[src/rtl/pipelined_csel_adder_pkg.sv]
// Shared constants and helpers for the pipelined carry-select adder.
//   OP_ADD / OP_SUB : encodings of the 'sub' operand-conditioning bit
//   chunk_w()       : slice width for a given operand width and stage count
package adder_pkg;

    localparam logic OP_ADD = 1'b0;
    localparam logic OP_SUB = 1'b1;

    // Guarded so an illegal STAGES value still elaborates far enough
    // to reach the parameter check in the top level.
    function automatic int chunk_w(input int width, input int stages);
        return (stages > 0) ? width / stages : width;
    endfunction

endpackage

[src/rtl/pipelined_csel_adder_if.sv]
// Operand/result handshake bundle for pipelined_csel_adder.
//   in_valid/in_ready   : operand transfer (a, b, cin, sub)
//   out_valid/out_ready : result transfer (sum, cout, ovf)
//   master : the producer/consumer side (testbench or surrounding datapath)
//   slave  : the adder itself
interface pipelined_csel_adder_if #(
    parameter int WIDTH = 8
);
    logic             in_valid;
    logic             in_ready;
    logic [WIDTH-1:0] a;
    logic [WIDTH-1:0] b;
    logic             cin;
    logic             sub;
    logic             out_valid;
    logic             out_ready;
    logic [WIDTH-1:0] sum;
    logic             cout;
    logic             ovf;

    modport master (
        output in_valid, a, b, cin, sub, out_ready,
        input  in_ready, out_valid, sum, cout, ovf
    );

    modport slave (
        input  in_valid, a, b, cin, sub, out_ready,
        output in_ready, out_valid, sum, cout, ovf
    );
endinterface

[src/rtl/pipelined_csel_adder_slice.sv]
// One carry-select slice (combinational).
//   a, b     : CHUNK-bit operand slices (b already conditioned for subtract)
//   c_in     : carry from the previous slice (registered upstream)
//   s        : CHUNK-bit slice sum
//   c_out    : carry out of the slice MSB
//   c_msb_in : carry into the slice MSB, used for signed overflow on the top slice
module csel_slice #(
    parameter int CHUNK = 4
) (
    input  logic [CHUNK-1:0] a,
    input  logic [CHUNK-1:0] b,
    input  logic             c_in,
    output logic [CHUNK-1:0] s,
    output logic             c_out,
    output logic             c_msb_in
);
    logic [CHUNK:0] sum_c0;
    logic [CHUNK:0] sum_c1;

    // Both carry-in hypotheses are evaluated up front so only the mux
    // sits behind the registered incoming carry.
    assign sum_c0 = {1'b0, a} + {1'b0, b};
    assign sum_c1 = {1'b0, a} + {1'b0, b} + {{CHUNK{1'b0}}, 1'b1};

    assign {c_out, s} = c_in ? sum_c1 : sum_c0;

    // Sum bit = a ^ b ^ carry_in, so the carry into the MSB falls out directly.
    assign c_msb_in = a[CHUNK-1] ^ b[CHUNK-1] ^ s[CHUNK-1];
endmodule

[src/rtl/pipelined_csel_adder.sv]
// Pipelined carry-select adder/subtractor with valid/ready on both sides.
// Operands are cut into STAGES slices of WIDTH/STAGES bits; stage k resolves
// slice k using the carry registered by stage k-1. Throughput 1 op/cycle,
// latency STAGES cycles, full backpressure.
//   clk, rst : rising-edge clock, synchronous active-high reset
//   bus      : pipelined_csel_adder_if slave (in_*, a, b, cin, sub, out_*, sum, cout, ovf)
module pipelined_csel_adder
    import adder_pkg::*;
#(
    parameter int WIDTH  = 8,
    parameter int STAGES = 2
) (
    input  logic                   clk,
    input  logic                   rst,
    pipelined_csel_adder_if.slave  bus
);
    localparam int               CHUNK      = chunk_w(WIDTH, STAGES);
    localparam int               LAST       = STAGES - 1;
    localparam logic [WIDTH-1:0] SLICE_MASK = {WIDTH{1'b1}} >> (WIDTH - CHUNK);

    if ((STAGES < 1) || ((WIDTH % STAGES) != 0)) begin : g_bad_params
        $error("pipelined_csel_adder: WIDTH (%0d) must be a multiple of STAGES (%0d >= 1)",
               WIDTH, STAGES);
    end

    // Stage registers: valid, partially resolved result, slice carry,
    // carry into the slice MSB, and the operands still to be consumed.
    logic             vld_p [STAGES];
    logic [WIDTH-1:0] res_p [STAGES];
    logic             cy_p  [STAGES];
    logic             cm_p  [STAGES];
    logic [WIDTH-1:0] a_p   [STAGES];
    logic [WIDTH-1:0] b_p   [STAGES];

    // Per-stage inputs and slice results.
    logic             vin    [STAGES];
    logic [WIDTH-1:0] a_in   [STAGES];
    logic [WIDTH-1:0] b_in   [STAGES];
    logic             c_in   [STAGES];
    logic [WIDTH-1:0] res_nx [STAGES];
    logic [CHUNK-1:0] s_w    [STAGES];
    logic             co_w   [STAGES];
    logic             cm_w   [STAGES];
    logic             rdy    [STAGES+1];

    // A stage can load when it is empty or its content moves on this edge.
    always_comb begin
        rdy[STAGES] = bus.out_ready;
        for (int k = STAGES - 1; k >= 0; k--) begin
            rdy[k] = !vld_p[k] || rdy[k+1];
        end
    end

    for (genvar k = 0; k < STAGES; k++) begin : g_stage
        logic [WIDTH-1:0] base;

        if (k == 0) begin : g_head
            // Subtraction folds into the add: a + ~b + ~cin.
            assign vin[k]  = bus.in_valid;
            assign a_in[k] = bus.a;
            assign b_in[k] = (bus.sub == OP_SUB) ? ~bus.b : bus.b;
            assign c_in[k] = bus.cin ^ bus.sub;
            assign base    = '0;
        end else begin : g_body
            assign vin[k]  = vld_p[k-1];
            assign a_in[k] = a_p[k-1];
            assign b_in[k] = b_p[k-1];
            assign c_in[k] = cy_p[k-1];
            assign base    = res_p[k-1];
        end

        csel_slice #(.CHUNK(CHUNK)) u_slice (
            .a        (a_in[k][k*CHUNK +: CHUNK]),
            .b        (b_in[k][k*CHUNK +: CHUNK]),
            .c_in     (c_in[k]),
            .s        (s_w[k]),
            .c_out    (co_w[k]),
            .c_msb_in (cm_w[k])
        );

        // Splice this slice's sum into the bits resolved so far.
        assign res_nx[k] = (base & ~(SLICE_MASK << (k * CHUNK)))
                         | ({{(WIDTH-CHUNK){1'b0}}, s_w[k]} << (k * CHUNK));
    end

    // ---- stage boundary: stage k captures slice k result ----
    always_ff @(posedge clk) begin
        if (rst) begin
            for (int k = 0; k < STAGES; k++) begin
                vld_p[k] <= 1'b0;
                res_p[k] <= '0;
                cy_p[k]  <= 1'b0;
                cm_p[k]  <= 1'b0;
                a_p[k]   <= '0;
                b_p[k]   <= '0;
            end
        end else begin
            for (int k = 0; k < STAGES; k++) begin
                if (rdy[k]) begin
                    vld_p[k] <= vin[k];
                    // Data only moves with a real op so a bubble never
                    // disturbs the result held downstream.
                    if (vin[k]) begin
                        res_p[k] <= res_nx[k];
                        cy_p[k]  <= co_w[k];
                        cm_p[k]  <= cm_w[k];
                        a_p[k]   <= a_in[k];
                        b_p[k]   <= b_in[k];
                    end
                end
            end
        end
    end

    assign bus.in_ready  = rdy[0];
    assign bus.out_valid = vld_p[LAST];
    assign bus.sum       = res_p[LAST];
    assign bus.cout      = cy_p[LAST];
    assign bus.ovf       = cm_p[LAST] ^ cy_p[LAST];
endmodule

[src/flat_wrapper.sv]
// flat-port wrapper written by rule: the top's interface ports become plain ports
module pipelined_csel_adder_flat import adder_pkg::*;
#(
    parameter int WIDTH  = 8,
    parameter int STAGES = 2
)
  (clk, rst, bus_in_valid, bus_a, bus_b, bus_cin, bus_sub, bus_out_ready, bus_in_ready, bus_out_valid, bus_sum, bus_cout, bus_ovf);
  pipelined_csel_adder_if #(.WIDTH(WIDTH)) bus_i ();
  input  logic clk;
  input  logic rst;
  input wire logic [$bits(bus_i.in_valid)-1:0] bus_in_valid;
  input wire logic [$bits(bus_i.a)-1:0] bus_a;
  input wire logic [$bits(bus_i.b)-1:0] bus_b;
  input wire logic [$bits(bus_i.cin)-1:0] bus_cin;
  input wire logic [$bits(bus_i.sub)-1:0] bus_sub;
  input wire logic [$bits(bus_i.out_ready)-1:0] bus_out_ready;
  output wire logic [$bits(bus_i.in_ready)-1:0] bus_in_ready;
  output wire logic [$bits(bus_i.out_valid)-1:0] bus_out_valid;
  output wire logic [$bits(bus_i.sum)-1:0] bus_sum;
  output wire logic [$bits(bus_i.cout)-1:0] bus_cout;
  output wire logic [$bits(bus_i.ovf)-1:0] bus_ovf;
  assign bus_i.in_valid = bus_in_valid;
  assign bus_i.a = bus_a;
  assign bus_i.b = bus_b;
  assign bus_i.cin = bus_cin;
  assign bus_i.sub = bus_sub;
  assign bus_i.out_ready = bus_out_ready;
  assign bus_in_ready = bus_i.in_ready;
  assign bus_out_valid = bus_i.out_valid;
  assign bus_sum = bus_i.sum;
  assign bus_cout = bus_i.cout;
  assign bus_ovf = bus_i.ovf;
  pipelined_csel_adder #(.WIDTH(WIDTH), .STAGES(STAGES)) u_core (.clk(clk), .rst(rst), .bus(bus_i));
endmodule
[config.mk]
export PLATFORM = asap7
export DESIGN_NAME = pipelined_csel_adder_flat
export DESIGN_NICKNAME = d
export VERILOG_FILES = /design/src/rtl/pipelined_csel_adder_pkg.sv /design/src/rtl/pipelined_csel_adder_if.sv /design/src/rtl/pipelined_csel_adder_slice.sv /design/src/rtl/pipelined_csel_adder.sv /design/src/flat_wrapper.sv
export SDC_FILE = /design/constraint.sdc
export NUM_CORES = 1
export LEC_CHECK = 0
export BUFFER_PORTS_ARGS = -buffer_cell BUFx4_ASAP7_75t_R
export CAP_MARGIN = 0
export CORE_MARGIN = 1
export CORE_UTILIZATION = 57
export CORNER = WC
export CTS_BUF_LIST = BUFx8_ASAP7_75t_R
export DETAILED_ROUTE_END_ITERATION = 16
export GPL_ROUTABILITY_DRIVEN = 0
export MAX_ROUTING_LAYER = M5
export PLACE_DENSITY = 0.89
export SLEW_MARGIN = 20
export SYNTH_ARGS = -nofsm -noshare
export SYNTH_HDL_FRONTEND = slang
export SYNTH_SLANG_ARGS = --single-unit
[constraint.sdc]
# times in ps, capacitances in fF
create_clock -name clk -period 700 [get_ports clk]
set_input_delay 210 -clock clk [delete_from_list [all_inputs] [get_ports clk]]
set_output_delay 210 -clock clk [all_outputs]
set_load 2 [all_outputs]
[asap7_excerpts/config.mk]
# From asap7/config.mk (excerpt)
# The design's config.mk overrides what is set with ?=.
export DONT_USE_CELLS          = *x1p*_ASAP7* *xp*_ASAP7*
export DONT_USE_CELLS          += SDF* ICG*
export MIN_ROUTING_LAYER       ?= M2
export MIN_CLK_ROUTING_LAYER   ?= M4
export MAX_ROUTING_LAYER       ?= M7
[asap7_excerpts/tech.lef]
# From asap7/lef/asap7_tech_1x_201209.lef (excerpt)
LAYER M1
  TYPE ROUTING ;
  DIRECTION VERTICAL ;
  PITCH 0.036 ;
  WIDTH 0.018 ;
END M1
LAYER M2
  TYPE ROUTING ;
  DIRECTION HORIZONTAL ;
  WIDTH 0.018 ;
  PITCH 0.045 0.036 ;
END M2
LAYER M3
  TYPE ROUTING ;
  DIRECTION VERTICAL ;
  PITCH 0.036 ;
  WIDTH 0.018 ;
END M3
LAYER M4
  TYPE ROUTING ;
  DIRECTION HORIZONTAL ;
  PITCH 0.048 ;
  WIDTH 0.024 ;
END M4
LAYER M5
  TYPE ROUTING ;
  DIRECTION VERTICAL ;
  PITCH 0.048 ;
  WIDTH 0.024 ;
END M5
LAYER M6
  TYPE ROUTING ;
  DIRECTION HORIZONTAL ;
  PITCH 0.064 ;
  WIDTH 0.032 ;
END M6
LAYER M7
  TYPE ROUTING ;
  DIRECTION VERTICAL ;
  PITCH 0.064 ;
  WIDTH 0.032 ;
  TYPE ROUTING ;
  DIRECTION VERTICAL ;
END M7
# From asap7/lef/asap7sc7p5t_28_R_1x_220121a.lef (excerpt)
SITE asap7sc7p5t
  CLASS CORE ;
  SIZE 0.054 BY 0.270 ;
END asap7sc7p5t
[asap7_excerpts/setRC.tcl]
# From asap7/setRC.tcl (excerpt)
# Resistance in kohm and capacitance in fF, per um of wire. Final timing uses extracted values instead.
set_layer_rc -layer M2 -resistance 4.62311E-02 -capacitance 1.84542E-01
set_layer_rc -layer M3 -resistance 3.63251E-02 -capacitance 1.53955E-01
set_layer_rc -layer M4 -resistance 2.03083E-02 -capacitance 1.89434E-01
set_layer_rc -layer M5 -resistance 1.93005E-02 -capacitance 1.71593E-01
set_layer_rc -layer M6 -resistance 1.18619E-02 -capacitance 1.76146E-01
set_layer_rc -layer M7 -resistance 1.25311E-02 -capacitance 1.47030E-01
set_wire_rc -signal -resistance 3.23151E-02 -capacitance 1.73323E-01
set_wire_rc -clock -resistance 5.13971E-02 -capacitance 1.44549E-01
[asap7_excerpts/cells.lib]
/* An excerpt, not the whole library; the values are those that the flow read. It holds, for a
   selection of cell families, the type with the most instances after synthesis of the first run.
   Some cells of the worst setup path after layout of the first run are included. Some of that
   path's arcs have their delay table, with only the index points near the path's slews and loads.
   All files have the units and conditions of the first. Everything else is left out. */
/* asap7/lib/NLDM/asap7sc7p5t_INVBUF_RVT_SS_nldm_220122.lib.gz */
library (asap7sc7p5t_INVBUF_RVT_SS_nldm_211120) {
  delay_model : table_lookup;
  capacitive_load_unit (1,ff);
  leakage_power_unit : "1pW";
  time_unit : "1ps";
  voltage_unit : "1V";
  input_threshold_pct_fall : 50;
  input_threshold_pct_rise : 50;
  nom_temperature : 100;
  nom_voltage : 0.63;
  output_threshold_pct_fall : 50;
  output_threshold_pct_rise : 50;
  slew_lower_threshold_pct_fall : 10;
  slew_lower_threshold_pct_rise : 10;
  slew_upper_threshold_pct_fall : 90;
  slew_upper_threshold_pct_rise : 90;
  operating_conditions (PVT_0P63V_100C) {
    process : 1;
    temperature : 100;
    voltage : 0.63;
  }
  lu_table_template (delay_template_7x7_x1) {
    variable_1 : input_net_transition;
    variable_2 : total_output_net_capacitance;
  }
  cell (BUFx4_ASAP7_75t_R) {
    area : 0.10206;
    pin (Y) {
      direction : output;
      function : "A";
      timing () {
        related_pin : "A";
        timing_sense : positive_unate;
        timing_type : combinational;
        cell_fall (delay_template_7x7_x1) {
          index_1 ("5, 10, 20, 40, 80, 160");
          index_2 ("2.88, 5.76");
          values ( \
            "39.754, 45.3062", \
            "41.3493, 46.899", \
            "44.8485, 50.4083", \
            "52.3152, 57.8161", \
            "66.2139, 71.813", \
            "86.3026, 92.5362" \
          );
        }
      }
    }
    pin (A) {
      direction : input;
      capacitance : 0.511385;
    }
  }
  cell (INVx1_ASAP7_75t_R) {
    area : 0.04374;
    leakage_power () {
      value : 707.158;
    }
    pin (Y) {
      direction : output;
      function : "!A";
    }
    pin (A) {
      direction : input;
      capacitance : 0.578766;
    }
  }
}
/* asap7/lib/NLDM/asap7sc7p5t_OA_RVT_SS_nldm_211120.lib.gz */
library (asap7sc7p5t_OA_RVT_SS_nldm_211120) {
  cell (OAI22x1_ASAP7_75t_R) {
    area : 0.1458;
    leakage_power () {
      value : 2409.13;
    }
    pin (Y) {
      direction : output;
      function : "(!A1 * !A2) + (!B1 * !B2)";
    }
    pin (A1) {
      direction : input;
      capacitance : 0.986373;
    }
    pin (A2) {
      direction : input;
      capacitance : 1.12479;
    }
    pin (B1) {
      direction : input;
      capacitance : 0.900174;
    }
    pin (B2) {
      direction : input;
      capacitance : 1.03847;
    }
  }
}
/* asap7/lib/NLDM/asap7sc7p5t_SEQ_RVT_SS_nldm_220123.lib */
library (asap7sc7p5t_SEQ_RVT_SS_nldm_220123) {
  cell (DFFHQNx1_ASAP7_75t_R) {
    area : 0.2916;
    leakage_power () {
      value : 3148.24;
    }
    pin (QN) {
      direction : output;
      function : "IQN";
    }
    pin (CLK) {
      direction : input;
      capacitance : 0.446638;
    }
    pin (D) {
      direction : input;
      capacitance : 0.524726;
    }
    ff (IQN,IQNN) {
      clocked_on : "CLK";
      next_state : "!D";
    }
  }
}
/* asap7/lib/NLDM/asap7sc7p5t_SIMPLE_RVT_SS_nldm_211120.lib.gz */
library (asap7sc7p5t_SIMPLE_RVT_SS_nldm_211120) {
  lu_table_template (delay_template_7x7_x1) {
    variable_1 : input_net_transition;
    variable_2 : total_output_net_capacitance;
  }
  cell (OR2x2_ASAP7_75t_R) {
    area : 0.08748;
    leakage_power () {
      value : 1874.86;
    }
    pin (Y) {
      direction : output;
      function : "(A) + (B)";
    }
    pin (A) {
      direction : input;
      capacitance : 0.473034;
    }
    pin (B) {
      direction : input;
      capacitance : 0.486821;
    }
  }
  cell (OR3x1_ASAP7_75t_R) {
    area : 0.08748;
    pin (Y) {
      direction : output;
      function : "(A) + (B) + (C)";
      timing () {
        related_pin : "C";
        timing_sense : positive_unate;
        timing_type : combinational;
        cell_fall (delay_template_7x7_x1) {
          index_1 ("10, 20");
          index_2 ("1.44, 2.88, 5.76");
          values ( \
            "49.8127, 58.8612, 74.3498", \
            "51.8108, 60.8392, 76.32" \
          );
        }
      }
    }
    pin (A) {
      direction : input;
      capacitance : 0.549179;
    }
    pin (B) {
      direction : input;
      capacitance : 0.510903;
    }
    pin (C) {
      direction : input;
      capacitance : 0.511424;
    }
  }
  cell (XNOR2x2_ASAP7_75t_R) {
    area : 0.16038;
    leakage_power () {
      value : 3279.96;
    }
    pin (Y) {
      direction : output;
      function : "(A * B) + (!A * !B)";
    }
    pin (A) {
      direction : input;
      capacitance : 0.902191;
    }
    pin (B) {
      direction : input;
      capacitance : 0.858791;
    }
  }
}
======== Yosys cells after proc, flatten, opt, wreduce, memory -nomap -nowiden ========
Memories as Yosys holds them, arrays and structs flattened.
Cells that the tools add are included.
storage, ports and cells
  memories ................................ 6
  bits in writable memories ............... 54
  register bits after elaboration ......... 0
memories
  memory        words  width  read ports  clocked after memory_dff  wr ports  line                        text
  u_core.a_p    2      8      1           0                         2         pipelined_csel_adder.sv:32  logic [WIDTH-1:0] a_p [STAGES];
  u_core.b_p    2      8      1           0                         2         pipelined_csel_adder.sv:33  logic [WIDTH-1:0] b_p [STAGES];
  u_core.res_p  2      8      2           0                         2         pipelined_csel_adder.sv:29  logic [WIDTH-1:0] res_p [STAGES];
  u_core.cm_p   2      1      1           0                         2         pipelined_csel_adder.sv:31  logic cm_p [STAGES];
  u_core.cy_p   2      1      2           0                         2         pipelined_csel_adder.sv:30  logic cy_p [STAGES];
  u_core.vld_p  2      1      2           0                         2         pipelined_csel_adder.sv:28  logic vld_p [STAGES];
cells by class
  $add $sub $neg .......................... 4
  reductions and logical operators ........ 4
  mux-type cells .......................... 31
  bitwise logic cells ..................... 20
operator list
  kind                                         number
  two-way mux 8 bit                            7
  two-way mux 1 bit                            22
  OR 1 bit                                     12
  adder 4 x 4 -> 5 bit                         2
  adder 5 x 1 -> 5 bit, second input constant  2
  two-way mux 5 bit                            2
  inverter 8 bit                               1
  OR 4 x 8 -> 8 bit                            1
  XOR 1 bit                                    6
  zero test 1 bit                              2
  logical OR 1 bit                             2

======== Longest topological paths before layout ========
Gate-level depths: netlist of the first run.
An unclocked memory read counts as a cell.
  depth in word-level cells ............... 8
  gate-level depth with buffers ........... 9

======== By module ========
A second synthesis of the first run with hierarchy kept.
unflattened totals
  cell total of the unflattened synthesis .. 163
  area total of the unflattened synthesis .. 22.876 um2
modules (own cells, without submodules)
  module                times used  area each (um2)  cells each
  pipelined_csel_adder  1           16.519           111
  csel_slice            2           3.178            26

======== Worst setup path after synthesis of the first run ========
Ideal clock, no wire load.
  path kind ............................... input port to flip-flop
  start ................................... in bus_b[0]
  end ..................................... mem u_core.res_p[0][3]
  arrival ................................. 615.6 ps
  required time ........................... 691.8 ps
  stages on the path ...................... 9
  setup slack ............................. 76.2 ps
  path buffers ............................ 1
  library setup time ...................... 8.2 ps
  path through ............................ XOR2x2 AND2x4 FAx1 XNOR2x2 XNOR2x1 OR3x2 AO21x1 AO32x1 BUFx3
RTL lines
  what                line                        text
  start: declaration  flat_wrapper.sv:13          input wire logic [$bits(bus_i.b)-1:0] bus_b;
  end: declaration    pipelined_csel_adder.sv:29

======== Worst setup path after layout of the first run ========
  start ................................... in bus_out_ready
  end ..................................... out bus_in_ready
on the way
  longest elaborated chain between the ends .. 2
ends and longest elaborated chain
  what                            line                        text
  start: declaration              flat_wrapper.sv:16          input wire logic [$bits(bus_i.out_ready)-1:0] bus_out_ready;
  logical OR 1 bit (2 in series)  pipelined_csel_adder.sv:50  rdy[k] = !vld_p[k] || rdy[k+1];
  end: declaration                flat_wrapper.sv:17          output wire logic [$bits(bus_i.in_ready)-1:0] bus_in_ready;
Every way passes these cells.

======== Use of the excerpt's cells after synthesis of the first run ========
cells by type
  cell              number  area (um2)
  INVx1             26      1.137
  DFFHQNx1          25      7.290
  OAI22x1           17      2.479
  XNOR2x2           15      2.406
  OR2x2             7       0.612
  OR3x1             4       0.350
  other types (23)  56      6.955
  total             150     21.228

======== Slew, load and delay along the final worst setup path of the first run ========
Extracted parasitics: loads include the wires, and delays are computed at the effective capacitance, not at the whole load.
launch
  path kind ............................... input port to output port
  arrival at the input port ............... 210.0 ps
arcs
  cell   pins    edges         input wire delay (ps)  input slew (ps)  load (fF)  arc delay (ps)
  BUFx4  A -> Y  fall -> fall  0.0                    0.1              1.27       35.1
  OR3x1  C -> Y  fall -> fall  0.1                    16.4             5.27       72.6
  BUFx4  A -> Y  fall -> fall  0.4                    66.2             2.16       60.0
end of the path
  arrival ................................. 378.4 ps
  required time ........................... 490.0 ps
  setup slack ............................. 111.6 ps

==> results of run 1 <==
[worst paths after layout]
| path | from | end | slack [ps] | depth (start not counted) |
|---|---|---|---|---|
| hold / removal | u_core.res_p[0][14]$_SDFFCE_PN0P_ | u_core.res_p[0][14]$_SDFFCE_PN0P_ | 77 | 1 |
| setup reg to reg | u_core.b_p[0][4]$_SDFFCE_PN0P_ | u_core.res_p[0][15]$_SDFFCE_PN0P_ | 295 | 6 |
| hold reg to reg | u_core.res_p[0][14]$_SDFFCE_PN0P_ | u_core.res_p[0][14]$_SDFFCE_PN0P_ | 77 | 1 |
| setup / recovery | bus_out_ready | bus_in_ready | 112 | 3 |
[cell families (layout without fill, tap and decap cells)]
| family | count (synthesis) | count (layout) | share of synthesized area [%] |
|---|---|---|---|
| simple gates | 20 | 20 | 9.82 |
| buf+inv | 36 | 65 | 9.89 |
| flops | 25 | 25 | 34.3 |
| xor+xnor | 23 | 23 | 17.4 |
| compound gates | 40 | 40 | 24.1 |
| fa+ha+maj | 6 | 6 | 4.40 |
[layer usage]
metal | up-vias | share of wire, % | track usage, %
M7 | - | 0 | -
M6 | 0 | 0 | -
M5 | 0 | 7.1 | 3.47
M4 | 19 | 3.4 | 1.12
M3 | 45 | 53 | 15.5
M2 | 688 | 36 | 12.5
M1 | 550 | - | -
[cell usage in the layout (no fill, tap or decap)]
cell	netlist	final
AO21x1	4	4
OA211x2	2	2
MAJx2	4	4
NAND2x2	1	1
NAND2x1	2	2
AND2x2	1	1
FAx1	2	2
OAI22x1	17	17
DFFHQNx1	25	25
AND2x4	1	1
AO22x1	6	6
INVx3	1	1
NOR2x2	1	1
XNOR2x1	1	1
OR2x2	7	7
BUFx2	5	1
AO21x2	1	1
AOI21x1	4	4
NAND3x1	2	2
AO221x1	1	1
XOR2x2	7	7
AO32x1	3	3
OR3x1	4	4
OR3x2	1	1
XNOR2x2	15	15
BUFx4	0	33
OA21x2	2	2
BUFx8	0	3
INVx1	26	27
[state kept, by name, indices dropped and copies added, names as in the netlist]
name	count
u_core.b_p	4
u_core.cm_p	1
u_core.res_p	12
u_core.cy_p	2
u_core.a_p	4
u_core.vld_p	2
[worst max-delay path: stages]
cell and delay, ps:
BUFx4 35, OR3x1 73, BUFx4 60
[area by class of cell]
| class | instances | area [um^2] | area share (%) |
|---|---|---|---|
| inverters | 27 | 1.21 | 4.72 |
| clock inverters | 1 | 0.0437 | 0.171 |
| well taps | 44 | 1.28 | 5.01 |
| multi-input cells | 89 | 11.8 | 46.2 |
| flip-flops and latches | 25 | 7.29 | 28.4 |
| repair buffers | 34 | 3.44 | 13.4 |
| clock buffers | 3 | 0.525 | 2.05 |
[synthesized netlist by cell type, drive strengths merged]
cell / count
AND2: 2
MAJ: 4
XNOR2: 16
OA211: 2
NAND3: 2
AO22: 6
AO21: 5
XOR2: 7
OAI22: 17
FA: 2
DFFHQN: 25
AOI21: 4
AO32: 3
NAND2: 3
BUF: 9
AO221: 1
NOR2: 1
OR3: 5
OA21: 2
OR2: 7
INV: 27
[per-stage QoR]
step | total power [mW] | instances | worst slack [ps] | hold slack, ps | util [%]
2_1_floorplan | 0.0589 | 150 | 76.2 | 74.3 | -
3_3_place_gp | 0.0633 | 219 | 61.4 | 76.2 | 69.8
3_5_place_dp | 0.0639 | 219 | 57.2 | 76.3 | 69.8
4_1_cts | 0.0845 | 223 | 112 | 76.6 | 71.3
5_1_grt | 0.0866 | 223 | 108 | 78.8 | 71.3
6_report | 0.0841 | 223 | 112 | 76.6 | 71.3
[power breakdown]
| group | total [mW] | internal [mW] | switching [mW] |
|---|---|---|---|
| Clock | 0.0215 | 0.0117 | 0.00983 |
| Sequential | 0.0390 | 0.0367 | 0.00226 |
| Combinational | 0.0236 | 0.0135 | 0.00985 |
| Total | 0.0841 | 0.0618 | 0.0219 |
==> qor.csv, run 1 <==
stage,metric,value,unit
routing,M4 Wirelength,11,um
cells_and_area,Area Overhead vs Synth,20.7,%
routing,WL/cell,1.45,um
floorplan,Top Ports,34,
cells_and_area,antenna diode count,0,
clock_network,Root Driver,BUFx8,
clock_network,TritonCTS Sinks,25,
timing,max-slew violation count,0,
yosys,cell count after synthesis,150,
setup_path,Setup Crit Path Kind,in2out,
timing,clock skew,2.80,ps
yosys,Cell variety after synth,29,
yosys,Synth area leaders,"DFFHQNx1 (34%), OAI22x1 (12%), XNOR2x2 (11%)",
clock_network,CTS Buf Count,3,
power_and_ir_drop,Pwr Density,3280,nW/um^2
clock_network,clock-pin slew on the worst setup and hold paths,25,ps
routing,DRC Markers,0,
global_routing,first-pass GRT wire length,575,um
timing,Relative slew margins,37.9,%
timing,fin crit share,84.1,%
flow_run,max-cap check violation count,0,
setup_path,crit-path max FO,5,
timing,Final TNS setup,0,ps
clock_network,CTS Buffer Depth,2,
routing,TritonRoute pass-1 iters,2,
yosys,synth warn,1,
routing,DRT iter0 DRCs,18,
clock_network,post-CTS resize count,0,
routing,total wire length,324,um
min_path,Hold Crit Class,reg2reg,
yosys,post-synthesis sequential area ratio,34.3,%
global_routing,gr usage total,8.80,%
setup_path,CP Capture Type,primary output,
routing,M2 wire length,117,um
routing,via count,1302,
yosys,Synth Area per Inst,0.142,um^2
floorplan,Core Area,35.9,um^2
yosys,Yosys top cell by area,DFFHQNx1,
yosys,syn nets,174,
clock_network,Post-CTS Hold Buffers,0,
routing,DR WL M3,172,um
yosys,Yosys reg bits,25,
timing,Period minus WS final,588,ps
timing,RSZ-0062 raised after global routing,false,
placed_design,Port Buf Inserts,33,
cells_and_area,share of cells above drive strength 1,45.3,%
power_and_ir_drop,VDD IR max,0.00130,V
outcome,outcome,"finished, final reports clean",
floorplan,starting density of the core,59.1,%
clock_network,CTS tree,done,
floorplan,Die Y-Extent,8.10,um
setup_path,WP data arrival,378,ps
setup_path,CP startpoint kind,input pin,
cells_and_area,design area,25.6,um^2
setup_path,Worst EP required,490,ps
global_routing,largest net degree at the start of global routing,14,
clock_network,Clock Latency Late Sink,65,ps
yosys,area of the mapped netlist,21.2,um^2
routing,Post-DRT Antenna Nets,0,
global_routing,vias in the first global route,1401,
timing,"Hold Violations, Final",0,
cells_and_area,Post-layout nets,204,
power_and_ir_drop,P_leak,311,nW
timing,Fmax,1.70,GHz
cells_and_area,fillcell total,173,
placed_design,Post-Place Cell Area,25.1,um^2
floorplan,Die X,8.10,um
clock_network,# H-tree levels,1,
clock_network,setup bufs post-CTS,0,
floorplan,Row Count,22,
routing,Vias/cell,5.84,
placed_design,Final HPWL DP,279,um
global_routing,GRT overflow,0,
floorplan,Die Area,65.6,um^2
yosys,Synth top area share,34.3,%
timing,Worst-Margin Slew,199,ps
timing,setup violators final,0,
(Power assumes the default switching activity.)
==> inputs of run 2 (changes only) <==
--- a/config.mk
+++ b/config.mk
@@ -8,13 +8,13 @@
 export BUFFER_PORTS_ARGS = -buffer_cell BUFx4_ASAP7_75t_R
 export CAP_MARGIN = 0
 export CORE_MARGIN = 1
-export CORE_UTILIZATION = 57
+export CORE_UTILIZATION = 51
 export CORNER = WC
 export CTS_BUF_LIST = BUFx8_ASAP7_75t_R
 export DETAILED_ROUTE_END_ITERATION = 16
 export GPL_ROUTABILITY_DRIVEN = 0
 export MAX_ROUTING_LAYER = M5
-export PLACE_DENSITY = 0.89
+export PLACE_DENSITY = 0.85
 export SLEW_MARGIN = 20
 export SYNTH_ARGS = -nofsm -noshare
 export SYNTH_HDL_FRONTEND = slang
==> constraint.sdc (replaced) <==
# times in ps, capacitances in fF
create_clock -name clk -period 520 [get_ports clk]
set_input_delay 156 -clock clk [delete_from_list [all_inputs] [get_ports clk]]
set_output_delay 156 -clock clk [all_outputs]
set_load 2 [all_outputs]
==> run 2 against run 1 <==
Against the previous run:
- global-route usage is 0.84 points lower
- cell area grew 2.6%
- clock skew decreased by 0.11 ps
- combinational power grew 42%
- hold slack improved by 0.15 ps
- die area grew 8.8%
- critical endpoint is now u_core.res_p[0][3]$_SDFFCE_PN0P_
==> qor.csv, run 2 (synthesized netlist as in run 1, its figures left out) <==
stage,metric,value,unit
flow_run,max-cap check violation count,0,
clock_network,post-CTS resize count,0,
cells_and_area,Area Overhead vs Synth,23.9,%
timing,RSZ-0062 raised after global routing,false,
clock_network,TritonCTS Sinks,25,
floorplan,starting density of the core,53.6,%
outcome,outcome,"finished, final reports clean",
routing,Post-DRT Antenna Nets,0,
clock_network,CTS Buf Count,3,
clock_network,Root Driver,BUFx8,
timing,max-slew violation count,0,
timing,setup violators final,0,
cells_and_area,antenna diode count,0,
placed_design,Place WS,-46.3,ps
min_path,min-delay src,u_core.res_p[0][3]$_SDFFCE_PN0P_,
setup_path,CP startpoint kind,input pin,
cells_and_area,Largest regs,"u_core.res_p (12), u_core.a_p (4), u_core.b_p (4)",
clock_network,clock-pin slew on the worst setup and hold paths,25,ps
timing,Final TNS setup,0,ps
routing,Vias/cell,5.70,
setup_path,worst r2r src,u_core.b_p[0][4]$_SDFFCE_PN0P_,
setup_path,WP data arrival,555,ps
timing,"Hold Violations, Final",0,
setup_path,R2R cell count,6,
power_and_ir_drop,VDD IR max,0.00205,V
cells_and_area,max reg flops,12,
routing,total wire length,317,um
timing,Period minus WS final,496,ps
clock_network,CTS tree,done,
cells_and_area,"commonest non-fill, non-tap cells in the layout","BUFx4 (33), INVx1 (26), DFFHQNx1 (25), OAI22x1 (17), XNOR2x2 (15)",
min_path,Worst Hold End,u_core.res_p[0][11]$_SDFFCE_PN0P_,
cells_and_area,Post-layout nets,212,
power_and_ir_drop,P_leak,320,nW
clock_network,setup bufs post-CTS,0,
cells_and_area,share of cells above drive strength 1,48.1,%
placed_design,Port Buf Inserts,33,
floorplan,Top Ports,34,
setup_path,CP Capture Type,register,
clock_network,# H-tree levels,1,
setup_path,Setup Crit Path Kind,in2reg,
floorplan,Row Count,23,
global_routing,first-pass GRT wire length,554,um
min_path,Hold Crit Class,reg2reg,
timing,clock skew,2.70,ps
timing,Relative slew margins,40.5,%
min_path,WHS Path Cells,1,
floorplan,Die X,8.45,um
power_and_ir_drop,Power Total,115,uW
global_routing,GRT overflow,0,
timing,fin crit share,95.4,%
routing,WL/cell,1.36,um
setup_path,R2R setup slack,119,ps
power_and_ir_drop,Pwr Density,4380,nW/um^2
floorplan,Die Area,71.4,um^2
setup_path,crit-path max FO,4,
floorplan,Core Area,39.6,um^2
routing,DRT iter0 DRCs,34,
routing,DRC Markers,0,
cells_and_area,largest reg by FF count,u_core.res_p,
routing,via count,1328,
placed_design,Post-Place Cell Area,25.7,um^2
clock_network,Clock Latency Late Sink,64,ps
placed_design,Final HPWL DP,275,um
global_routing,gr usage total,7.96,%
setup_path,worst r2r dst,u_core.res_p[0][15]$_SDFFCE_PN0P_,
clock_network,Post-CTS Hold Buffers,0,
routing,TritonRoute pass-1 iters,2,
timing,worst setup margin,24.1,ps
placed_design,placed insts,229,
timing,Fmax,2.02,GHz
cells_and_area,design area,26.3,um^2
cells_and_area,"commonest non-fill, non-tap cell in the layout",BUFx4,
global_routing,vias in the first global route,1375,
cells_and_area,final std cells w/o fill,233,
setup_path,Worst EP required,579,ps
global_routing,largest net degree at the start of global routing,15,
timing,Worst-Margin Slew,190,ps
clock_network,CTS Buffer Depth,2,
floorplan,Die Y-Extent,8.45,um
-- run 2: how the worst max path moves through the flow --
stage                        start                          endpoint  slack [ps]  cells past startpoint
final                      bus_sub  u_core.res_p[0][3]$_SDFFCE_PN0P_          24                      9
after detailed placement   bus_sub  u_core.res_p[0][3]$_SDFFCE_PN0P_         -46                      9
after global routing       bus_sub  u_core.res_p[0][3]$_SDFFCE_PN0P_          14                      9
after global placement     bus_sub  u_core.res_p[0][3]$_SDFFCE_PN0P_         -38                      9
after CTS                  bus_sub  u_core.res_p[0][3]$_SDFFCE_PN0P_          23                      9
after floorplan           bus_b[0]  u_core.res_p[0][3]$_SDFFCE_PN0P_         -47                      9
-- run 2: stage by stage --
step                utilization (%)  hold WS (ps)
global route                   66.5          78.2
global placement               65.0          76.2
detailed placement             65.0          77.2
floorplan                         -          74.3
finish                         66.5          76.7
CTS                            66.5          76.9
-- run 2: layout make-up --
cell class              instances  area [um^2]
clock inverters                 1       0.0583
multi-input cells              89         11.8
repair buffers                 42         4.04
well taps                      46         1.34
inverters                      27         1.21
fillers                       178         13.3
clock buffers                   3        0.525
flip-flops and latches         25         7.29
-- run 2: report_power, final --
part           total (mW)  internal (mW)  switching [mW]
logic              0.0335         0.0197          0.0136
registers          0.0525         0.0494         0.00304
clock network      0.0292         0.0158          0.0134
total               0.115         0.0848          0.0300
-- run 2: worst max-delay path: stages --
cell	delay, ps
BUFx4	39
XOR2x2	43
AND2x4	30
FAx1	42
XNOR2x2	68
XNOR2x1	33
OR3x2	64
AO21x1	36
AO32x1	44
-- run 2: metal layers --
layer	vias up	routed length (um)	GRT usage [%]
M4	17	21	1.80
M5	0	20	2.96
M3	47	163	13.4
M1	566	-	-
M2	698	113	11.4
M6	0	0	-
M7	-	0	-
